$ cat src/rtl/enc_fifo_buffer.sv
// Encoded-word FIFO with a registered read port, occupancy flags and a
// load counter that tells the upstream write-control FSM when a load is done.
module enc_fifo_buffer #(
  parameter int DATA_W     = 8,
  parameter int DEPTH      = 16,
  parameter int ADDR_W     = 4,
  parameter int LOAD_COUNT = 16
) (
  input  logic              clock,
  input  logic              reset,
  input  logic              we,
  input  logic [DATA_W-1:0] din,
  input  logic              re,
  output logic [DATA_W-1:0] dout,
  output logic              valid,
  output logic              full,
  output logic              empty,
  output logic [ADDR_W:0]   level,
  output logic              count_complete,
  output logic              overflow
);

  localparam logic [ADDR_W:0] DEPTH_L  = (ADDR_W+1)'(DEPTH);
  localparam logic [15:0]     LOAD_TGT = 16'(LOAD_COUNT);

  logic [DATA_W-1:0] mem [DEPTH];

  logic [ADDR_W-1:0] wr_ptr_q, wr_ptr_d;
  logic [ADDR_W-1:0] rd_ptr_q, rd_ptr_d;
  logic [ADDR_W:0]   level_q, level_d;
  logic [DATA_W-1:0] dout_q, dout_d;
  logic              valid_q, valid_d;
  logic [15:0]       load_cnt_q, load_cnt_d;
  logic              count_complete_q, count_complete_d;
  logic              overflow_q, overflow_d;

  logic wr_acc;
  logic rd_acc;

  // Flags come from the registered level, so acceptance sees start-of-cycle state.
  assign full   = (level_q == DEPTH_L);
  assign empty  = (level_q == '0);
  assign wr_acc = we & ~full;
  assign rd_acc = re & ~empty;

  always_comb begin
    wr_ptr_d         = wr_ptr_q;
    rd_ptr_d         = rd_ptr_q;
    level_d          = level_q;
    dout_d           = dout_q;
    valid_d          = 1'b0;
    load_cnt_d       = load_cnt_q;
    count_complete_d = count_complete_q;
    overflow_d       = overflow_q;

    if (wr_acc) begin
      wr_ptr_d = wr_ptr_q + ADDR_W'(1);
    end
    if (rd_acc) begin
      rd_ptr_d = rd_ptr_q + ADDR_W'(1);
      dout_d   = mem[rd_ptr_q];
      valid_d  = 1'b1;
    end

    case ({wr_acc, rd_acc})
      2'b10:   level_d = level_q + (ADDR_W+1)'(1);
      2'b01:   level_d = level_q - (ADDR_W+1)'(1);
      default: level_d = level_q;
    endcase

    // Counter saturates at the target; later writes still land in storage.
    if (wr_acc && (load_cnt_q != LOAD_TGT)) begin
      load_cnt_d = load_cnt_q + 16'd1;
    end
    if (load_cnt_d == LOAD_TGT) begin
      count_complete_d = 1'b1;
    end

    if (we && full) begin
      overflow_d = 1'b1;
    end
  end

  always_ff @(posedge clock or posedge reset) begin
    if (reset) begin
      wr_ptr_q         <= '0;
      rd_ptr_q         <= '0;
      level_q          <= '0;
      dout_q           <= '0;
      valid_q          <= 1'b0;
      load_cnt_q       <= '0;
      count_complete_q <= 1'b0;
      overflow_q       <= 1'b0;
    end else begin
      wr_ptr_q         <= wr_ptr_d;
      rd_ptr_q         <= rd_ptr_d;
      level_q          <= level_d;
      dout_q           <= dout_d;
      valid_q          <= valid_d;
      load_cnt_q       <= load_cnt_d;
      count_complete_q <= count_complete_d;
      overflow_q       <= overflow_d;
    end
  end

  // Storage is deliberately left out of reset; the pointers guard stale contents.
  always_ff @(posedge clock) begin
    if (wr_acc) begin
      mem[wr_ptr_q] <= din;
    end
  end

  assign dout           = dout_q;
  assign valid          = valid_q;
  assign level          = level_q;
  assign count_complete = count_complete_q;
  assign overflow       = overflow_q;

endmodule

$ cat config.mk
export PLATFORM = asap7
export DESIGN_NAME = enc_fifo_buffer
export DESIGN_NICKNAME = d
export VERILOG_FILES = /design/src/rtl/enc_fifo_buffer.sv
export SDC_FILE = /design/constraint.sdc
export NUM_CORES = 1
export LEC_CHECK = 0
export BUFFER_PORTS_ARGS = -buffer_cell BUFx2_ASAP7_75t_R
export CAP_MARGIN = 20
export CORE_UTILIZATION = 51
export CORNER = TC
export CTS_BUF_LIST = BUFx8_ASAP7_75t_R
export DETAILED_ROUTE_END_ITERATION = 10
export GPL_TIMING_DRIVEN = 1
export PLACE_DENSITY = 0.7
export SYNTH_ARGS = -nofsm -noshare
export SYNTH_HDL_FRONTEND = slang
export SYNTH_SLANG_ARGS = --single-unit
export TNS_END_PERCENT = 10
$ cat constraint.sdc
# times in ps, capacitances in fF
create_clock -name clock -period 525 [get_ports clock]
set_input_delay 52.5 -clock clock [delete_from_list [all_inputs] [get_ports clock]]
set_output_delay 52.5 -clock clock [all_outputs]
set_load 5 [all_outputs]
==> flow_metrics.env, run 1 <==
export IMPL_status="complete, no violations"
export IMPL_cts_clk_slew_worst_paths_ps=19
export IMPL_maxSlewHeadroom=0.351
export IMPL_post_cts_setup_buffers=0
export IMPL_critPathMaxStageDelay_ps=76
export IMPL_synth_simple_area_share=0.244
export IMPL_cp_arrival_ps=476
export IMPL_rsz0062_at_grt="false"
export IMPL_die_x_um=17.2
export IMPL_powerDensity_mw_per_mm2=16200
export IMPL_fin_setup_tns_ps=0
export IMPL_clockRootBuffer="BUFx8"
export IMPL_via_per_inst=7.31
export IMPL_worstSetupPathType="reg -> reg"
export IMPL_leakagePower_nw=90.4
export IMPL_cts_tree="done"
export IMPL_rr_worst_depth=10
export IMPL_synth_fa_ha_area_frac=0.00347
export IMPL_drv_slew=0
export IMPL_clock_path_buffers=2
export IMPL_fill_cells=1212
export IMPL_cp_end_kind="flop"
export IMPL_synth_compound_area_share=0.194
export IMPL_max_cap_violations=0
export IMPL_grt_usage=0.0887
export IMPL_grt_max_degree=41
export IMPL_wire_per_inst_um=2.05
export IMPL_drtAntennaViolNets=0
export IMPL_worstMarginPinSlew_ps=208
export IMPL_min_path_cells=2
export IMPL_route_vias_total=7707
export IMPL_crit_fanout=14
export IMPL_max_freq_mhz=2340
export IMPL_synth_xor_area_frac=0.0287
export IMPL_hp_class="in -> reg"
export IMPL_n_antenna_cell=0
export IMPL_min_period_ps=427
export IMPL_avgSynthCellArea_um2=0.130
export IMPL_layout_drive_gt1_share=0.234
export IMPL_port_buffers=29
export IMPL_initial_core_util=0.523
export IMPL_wl_mm=2.16
export IMPL_cts_buffers=17
export IMPL_r2r_setup_slack_ps=98
export IMPL_grt_pass1_wl_mm=3.39
export IMPL_nets=947
export IMPL_setup_violations=0
export IMPL_core_area_um2=225
export IMPL_cts_sinks=168
export IMPL_crit_required_ps=574
export IMPL_hold_end="overflow"
export IMPL_first_global_vias=6743
export IMPL_ys_seq_area_frac=0.447
export IMPL_cp_num_buf_inv=2
export IMPL_place_gp_congestion=0.555
export IMPL_synthesis_area_um2=117
export IMPL_final_cell_mix="DFFHQNx1, NAND2x1, INVx1"
export IMPL_final_common_cell="DFFHQNx1"
export IMPL_r2r_start="level[3]"
export IMPL_synth_comb_area_leader="simple AND/OR/NAND/NOR gates"
export IMPL_overflow=0
export IMPL_ys_types=33
export IMPL_design_die_area_um2=295
export IMPL_skew_ps=5.15
export IMPL_cts_repair_resized=0
export IMPL_pin_count=30
export IMPL_crit_path_top_delay_cell="DFFASRHQNx1"
export IMPL_post_route_period_util=0.813
export IMPL_synth_warnings=1
export IMPL_path_cells="AND4x1 > AOI21x1 > NOR2x1 > FAx1 > INVx1 > FAx1 > INVx1 > AND3x1 > AO21x1 > XNOR2x2"
export IMPL_synthCells=905
export IMPL_cp_start_kind="flop"
export IMPL_finish_utilization=0.555
export IMPL_die_height_um=17.2
export IMPL_synthFlopType="DFFHQNx1"
export IMPL_dp_hpwl_mm=1.39
export IMPL_h_tree_depth=4
export IMPL_worstSkewPairLatency_ps=65
export IMPL_drtPass1Iterations=3
export IMPL_area_growth_syn_to_layout_pct=6.15
export IMPL_fp_row_count=55
export IMPL_ys_ff_latch=168
export IMPL_regToRegEndpoint="level[3]"
export IMPL_ir_worst_vdd_uv=5530
export IMPL_cts_hold_buf=0
export IMPL_hold_violations=0
export IMPL_async_flop_share=0.238
export IMPL_cpLargestDelayFamily="simple AND/OR/NAND/NOR gates"
export IMPL_drt_iter0_markers=177
export IMPL_drc=0
export IMPL_min_from="we"
-- Yosys cell counts, types with 2 or more instances --
library cell	number	area, um2
DFFHQNx1	128	37.3
NAND2x1	113	9.89
INVx1	103	4.51
AO21x1	95	8.31
NOR2x1	69	6.04
OA211x2	65	7.58
BUFx2	60	4.37
OA21x2	51	5.21
OR3x1	51	4.46
AND3x1	44	3.85
DFFASRHQNx1	40	15.2
XNOR2x2	16	2.57
AND2x2	11	0.962
AND4x1	10	1.02
OR4x1	10	1.02
BUFx3	6	0.525
OAI21x1	5	0.583
XOR2x2	5	0.802
AND5x1	3	0.350
OR2x2	3	0.262
OR5x1	3	0.350
BUFx6f	2	0.292
FAx1	2	0.408
-- power breakdown --
| group | leakage [nW] | switching [W] | internal, W | total, W |
|---|---|---|---|---|
| registers | 36.5 | 0.000153 | 0.000708 | 0.000861 |
| clock network | 5.41 | 0.000142 | 0.000127 | 0.000269 |
| logic | 48.4 | 0.000421 | 0.000472 | 0.000893 |
| total | 90.4 | 0.000716 | 0.00131 | 0.00202 |
-- per-layer routing --
metal	track usage	up-vias	share of wire	wire length, um
M7	0	-	0	0
M3	0.169	330	0.47	1010
M5	0.0178	0	0.014	30
M1	-	3017	-	-
M4	0.0202	34	0.066	143
M2	0.226	4326	0.45	972
M6	0	0	0	0
-- registers in the layout (all words and copies together) (netlist names) --
name,cells
load_cnt_q,16
valid,1
overflow,1
wr_ptr_q,4
dout,8
level,5
rd_ptr_q,4
mem,128
count_complete,1
-- final cells by class --
cell class | count | area, um2 | area share
Sequential cell | 168 | 52.5 | 0.421
Multi-Input combinational cell | 565 | 55.3 | 0.443
Clock buffer | 18 | 3.15 | 0.0253
Clock inverter | 13 | 1.22 | 0.00982
Timing Repair Buffer | 38 | 3.13 | 0.0251
Inverter | 103 | 4.51 | 0.0361
Tap cell | 110 | 3.21 | 0.0257
Tie cell | 40 | 1.75 | 0.0140
-- worst max path at each step --
stage          startpoint        to  cells after the start
4_1_cts          level[3]  level[3]                     10
3_3_place_gp     level[3]  level[3]                     10
2_1_floorplan    level[3]  level[3]                     12
5_1_grt          level[3]  level[3]                     10
6_report         level[3]  level[3]                     10
3_5_place_dp     level[3]  level[3]                     10
-- cell families after synthesis --
group	Yosys count
AO/OA/AOI/OAI	223
buffers and inverters	171
flip-flops	168
other	1
AND/OR/NAND/NOR	319
adder cells (fa/ha/maj)	2
XOR/XNOR	21
-- per-stage QoR --
stage	total power (W)	hold WS, ps	setup WS, ps	cells	area, um2
floorplan	0.00167	60.5	136	944	119
global placement	0.00176	63.9	108	1024	120
detailed placement	0.00176	64.5	102	1024	120
CTS	0.00202	8.06	99.1	1055	125
global route	0.00209	5.93	81.7	1055	125
finish	0.00202	10.0	98.1	1055	125
Power figures use the tool's default switching activity.
==> run 2, diff against run 1 <==
--- a/config.mk
+++ b/config.mk
@@ -5,6 +5,7 @@
 export SDC_FILE = /design/constraint.sdc
 export NUM_CORES = 1
 export LEC_CHECK = 0
+export ABC_AREA = 1
 export BUFFER_PORTS_ARGS = -buffer_cell BUFx2_ASAP7_75t_R
 export CAP_MARGIN = 20
 export CORE_UTILIZATION = 51
==> constraint.sdc (replaced) <==
# times in ps, capacitances in fF
create_clock -name clock -period 400 [get_ports clock]
set_input_delay 40 -clock clock [delete_from_list [all_inputs] [get_ports clock]]
set_output_delay 40 -clock clock [all_outputs]
set_load 5 [all_outputs]
==> flow_metrics.env, run 2 <==
export IMPL_route_vias_total=7434
export IMPL_maxSlewHeadroom=0.364
export IMPL_initial_core_util=0.522
export IMPL_first_global_vias=6718
export IMPL_synthFlopType="DFFHQNx1"
export IMPL_ys_seq_area_frac=0.450
export IMPL_dr_wl_m3_mm=1.09
export IMPL_wire_per_inst_um=2.06
export IMPL_ys_ff_latch=168
export IMPL_drc=0
export IMPL_post_cts_setup_buffers=0
export IMPL_die_height_um=17.1
export IMPL_synthesis_area_um2=117
export IMPL_worst_hold_slack_ps=15.3
export IMPL_cp_end_kind="flop"
export IMPL_drv_slew=0
export IMPL_dp_hpwl_mm=1.37
export IMPL_layout_drive_gt1_share=0.348
export IMPL_ys_types=27
export IMPL_design_die_area_um2=293
export IMPL_worstMarginPinSlew_ps=204
export IMPL_cts_buffers=17
export IMPL_cts_clk_slew_worst_paths_ps=18
export IMPL_setup_violations=0
export IMPL_multi_input_area_um2=58.3
export IMPL_clock_path_buffers=2
export IMPL_fp_row_count=55
export IMPL_max_cap_violations=0
export IMPL_largest_reg_flops=128
export IMPL_ys_top_cells_by_area="DFFHQNx1, OA21x2, NAND2x1"
export IMPL_core_area_um2=224
export IMPL_avgSynthCellArea_um2=0.136
export IMPL_cts_sinks=168
export IMPL_via_per_inst=7.11
export IMPL_max_freq_mhz=2690
export IMPL_synth_warnings=1
export IMPL_pin_count=30
export IMPL_regArea_um2=52.5
export IMPL_crit_required_ps=446
export IMPL_die_x_um=17.1
export IMPL_n_antenna_cell=0
export IMPL_fill_cells=1224
export IMPL_finalPower_w=0.00268
export IMPL_synth_area_leader_cell="DFFHQNx1"
export IMPL_regMostFlops="mem"
export IMPL_m2_length_um=905
export IMPL_final_common_cell="OA21x2"
export IMPL_cts_tree="done"
export IMPL_synthCells=856
export IMPL_post_route_period_util=0.929
export IMPL_worstSkewPairLatency_ps=64
export IMPL_grt_pass1_wl_mm=3.41
export IMPL_synth_top_area_share=0.320
export IMPL_fin_setup_tns_ps=0
export IMPL_status="complete, no violations"
export IMPL_yosysMostFrequentCell="OA21x2"
export IMPL_h_tree_depth=4
export IMPL_nets=936
export IMPL_clockRootBuffer="BUFx8"
export IMPL_crit_fanout=4
export IMPL_hold_violations=0
export IMPL_drtPass1Iterations=4
export IMPL_skew_ps=4.38
export IMPL_drtAntennaViolNets=0
export IMPL_rsz0062_at_grt="false"
export IMPL_m4_length_um=129
export IMPL_wl_mm=2.15
export IMPL_port_buffers=29
export IMPL_worstSetupPathType="reg -> reg"
export IMPL_async_flop_share=0.238
export IMPL_hp_class="in -> reg"
export IMPL_grt_usage=0.0897
export IMPL_cp_arrival_ps=417
export IMPL_min_period_ps=372
export IMPL_area_growth_syn_to_layout_pct=8.99
export IMPL_cp_start_kind="flop"
export IMPL_drt_iter0_markers=105
export IMPL_overflow=0
export IMPL_ir_worst_vdd_uv=6150
export IMPL_grt_max_degree=41
export IMPL_synth_common_cells="OA21x2, NAND2x1, DFFHQNx1"
export IMPL_final_cell_mix="OA21x2, NAND2x1, DFFHQNx1"
export IMPL_leakagePower_nw=98.4
export IMPL_finish_utilization=0.569
export IMPL_powerDensity_mw_per_mm2=21100
export IMPL_place_gp_congestion=0.545
## run 2: metal layers
| layer | GRT usage | up-vias | share of wire |
|---|---|---|---|
| M1 | - | 2922 | - |
| M2 | 0.216 | 4182 | 0.42 |
| M3 | 0.184 | 297 | 0.51 |
| M4 | 0.0171 | 33 | 0.060 |
| M5 | 0.0198 | 0 | 0.013 |
| M6 | 0 | 0 | 0 |
| M7 | 0 | - | 0 |
## run 2: area by class of cell
class | instances | share of cell area
clock buffer | 21 | 0.0289
clock inverter | 11 | 0.00699
inverter | 51 | 0.0178
multi-input combinational | 587 | 0.458
sequential | 168 | 0.413
tap | 110 | 0.0252
tie | 40 | 0.0138
timing repair buffer | 57 | 0.0367
## run 2: logic make-up after synthesis
logic type,count (synthesis),share of synthesized area
other,1,0.000375
DFF,168,0.450
buffers and inverters,100,0.0506
xor gates and xnor gates,19,0.0261
adders and majority gates,2,0.00350
and+or+nand+nor,261,0.204
AOI/OAI and AO/OA,305,0.266
## run 2: metrics by stage
stage	instance area, um2	instances	setup WS, ps
4_1_cts	127	1045	28.4
6_report	127	1045	28.3
2_1_floorplan	118	895	10.1
3_5_place_dp	123	1012	34.0
5_1_grt	127	1045	13.5
3_3_place_gp	123	1012	40.1
## run 2: worst max-delay path: stages (launching register included)
cell and delay, ps:
DFFASRHQNx1 72, NAND2x1 23, NOR2x1 18, AOI21x1 23, INVx1 18, AND3x1 34, FAx1 30, INVx1 27
FAx1 37, OAI21x1 17, OA21x2 21, XOR2x2 32
## run 2: what timing repair did
action | CTS | global route
endpoints found under the hold margin | 1 | 0
hold buffers | 1 | 0
resized for setup | 0 | 0
## run 2: final timing paths
check                          startpoint        endpoint  slack (ps)  depth (start not counted)
setup / recovery                 level[0]        level[3]          28                         11
hold / removal                         we        overflow          15                          3
setup reg to reg                 level[0]        level[3]          28                         11
hold reg to reg            count_complete  count_complete          55                          1
max in group asynchronous           reset           valid         348                          3
min in group asynchronous           reset  load_cnt_q[14]          16                          3
## run 2: report_power, final
group	switching (W)	internal, W
sequential	0.000180	0.000902
clock	0.000184	0.000189
combinational	0.000556	0.000670
total	0.000920	0.00176
==> run 3, diff against run 2 <==
--- a/config.mk
+++ b/config.mk
@@ -8,12 +8,11 @@
 export ABC_AREA = 1
 export BUFFER_PORTS_ARGS = -buffer_cell BUFx2_ASAP7_75t_R
 export CAP_MARGIN = 20
-export CORE_UTILIZATION = 51
+export CORE_UTILIZATION = 30
 export CORNER = TC
 export CTS_BUF_LIST = BUFx8_ASAP7_75t_R
 export DETAILED_ROUTE_END_ITERATION = 10
 export GPL_TIMING_DRIVEN = 1
-export PLACE_DENSITY = 0.7
 export SYNTH_ARGS = -nofsm -noshare
 export SYNTH_HDL_FRONTEND = slang
 export SYNTH_SLANG_ARGS = --single-unit
==> flow_metrics.env, run 3 (synthesis results as in run 2) <==
export IMPL_maxSlewHeadroom=0.397
export IMPL_post_route_period_util=0.884
export IMPL_die_x_um=21.7
export IMPL_dp_cells=1049
export IMPL_setup_violations=0
export IMPL_worstSetupPathType="reg -> reg"
export IMPL_crit_path_top_delay_cell="DFFASRHQNx1"
export IMPL_max_cap_violations=0
export IMPL_cts_tree="done"
export IMPL_clockRootBuffer="BUFx8"
export IMPL_die_height_um=21.7
export IMPL_nets=939
export IMPL_cts_sinks=168
export IMPL_leakagePower_nw=98.6
export IMPL_rsz0062_at_grt="false"
export IMPL_cp_end_kind="flop"
export IMPL_powerDensity_mw_per_mm2=20900
export IMPL_final_common_cell="OA21x2"
export IMPL_core_area_um2=382
export IMPL_final_cell_mix="OA21x2, NAND2x1, DFFHQNx1"
export IMPL_min_period_ps=354
export IMPL_drtAntennaViolNets=0
export IMPL_port_buffers=29
export IMPL_route_vias_total=7469
export IMPL_worstSkewPairLatency_ps=67
export IMPL_drc=0
export IMPL_fill_cells=1789
export IMPL_fp_row_count=72
export IMPL_wl_mm=2.30
export IMPL_crit_fanout=5
export IMPL_hp_class="in -> reg"
export IMPL_crit_top_cell="NOR2x1"
export IMPL_clock_path_buffers=2
export IMPL_finalWorstSetupSlack_ps=46.5
export IMPL_design_die_area_um2=472
export IMPL_via_per_inst=6.90
export IMPL_cp_arrival_ps=400
export IMPL_status="complete, no violations"
export IMPL_ir_worst_vdd_uv=5540
export IMPL_initial_core_util=0.306
export IMPL_first_global_vias=6784
export IMPL_grt_usage=0.0600
export IMPL_post_cts_setup_buffers=0
export IMPL_largest_reg_flops=128
export IMPL_drv_slew=0
export IMPL_cp_start_kind="flop"
export IMPL_drt_iter0_markers=111
export IMPL_max_freq_mhz=2830
export IMPL_hold_violations=0
export IMPL_path_cells="NOR2x1 > NAND2x1 > NOR3x1 > INVx1 > NOR3x2 > XOR2x2 > NOR2x1 > NAND3x1 > OAI21x1"
export IMPL_regMostFlops="mem"
export IMPL_cts_clk_slew_worst_paths_ps=19
export IMPL_cts_buffers=17
export IMPL_drtPass1Iterations=4
export IMPL_overflow=0
export IMPL_wire_per_inst_um=2.12
export IMPL_h_tree_depth=4
export IMPL_pin_count=30
export IMPL_crit_required_ps=446
export IMPL_n_antenna_cell=0
export IMPL_layout_drive_gt1_share=0.352
export IMPL_area_growth_syn_to_layout_pct=10.4
export IMPL_place_gp_congestion=0.551
export IMPL_grt_pass1_wl_mm=3.58
export IMPL_stdcell_count=1082
export IMPL_grt_max_degree=41
export IMPL_worstMarginPinSlew_ps=193
export IMPL_skew_ps=6.02
export IMPL_place_ws_ps=45.7
export IMPL_critPathMaxStageDelay_ps=76
export IMPL_fin_setup_tns_ps=0
export IMPL_dp_hpwl_mm=1.51
-- run 3: cell types whose count changed in the layout (fill, tap and decap cells not counted), sizes merged --
cell,delta
CKINVDC,+2
INV,+1
-- run 3: metal layers --
| metal | GRT usage | routed length (um) |
|---|---|---|
| M6 | 0 | 0 |
| M4 | 0.0180 | 132 |
| M2 | 0.146 | 1040 |
| M3 | 0.115 | 1080 |
| M7 | 0 | 0 |
| M5 | 0.0140 | 39 |
-- run 3: power breakdown --
part / internal (W) / switching, W / leakage (nW)
Clock: 0.000173 / 0.000205 / 6.05
Sequential: 0.000901 / 0.000183 / 36.1
Combinational: 0.000673 / 0.000559 / 56.4
Total: 0.00175 / 0.000947 / 98.6
-- run 3: per-stage QoR --
| stage | cell area [um2] | total power [W] | hold WS (ps) | util |
|---|---|---|---|---|
| global placement | 124 | 0.00233 | 55.9 | 0.324 |
| finish | 129 | 0.00269 | 11.8 | 0.337 |
| detailed placement | 124 | 0.00234 | 56.2 | 0.324 |
| floorplan | 118 | 0.00218 | 47.2 | - |
| CTS | 129 | 0.00271 | 10.2 | 0.337 |
| global route | 129 | 0.00279 | 5.80 | 0.337 |
-- run 3: final cells by class --
cell class | count | area [um2] | area share
clock buffer | 18 | 3.15 | 0.0244
clock inverter | 14 | 1.84 | 0.0143
inverter | 51 | 2.27 | 0.0176
multi-input combinational | 587 | 58.3 | 0.452
sequential | 168 | 52.5 | 0.407
tap | 144 | 4.20 | 0.0326
tie | 40 | 1.75 | 0.0136
timing repair buffer | 60 | 4.87 | 0.0378
-- run 3: final timing paths --
path                             endpoint  slack [ps]  cells past startpoint            from
max in group asynchronous         dout[2]         344                      2           reset
max                        count_complete          46                      9   load_cnt_q[1]
min in group asynchronous        overflow          14                      2           reset
min                              overflow          12                      3              we
max reg2reg                count_complete          46                      9   load_cnt_q[1]
min reg2reg                count_complete          55                      1  count_complete
-- run 3: worst max-delay path, delay by kind of cell (launching register included) --
kind / cells / cell delay, ps
compound gates: 1 / 12
xor+xnor: 1 / 34
buf+inv: 1 / 38
flops: 1 / 76
simple gates: 6 / 172
-- run 3: timing repair --
| action | in CTS | in global routing |
|---|---|---|
| endpoints found under the hold margin | 1 | 0 |
| resized for setup | 0 | 0 |
| hold buffers | 1 | 0 |
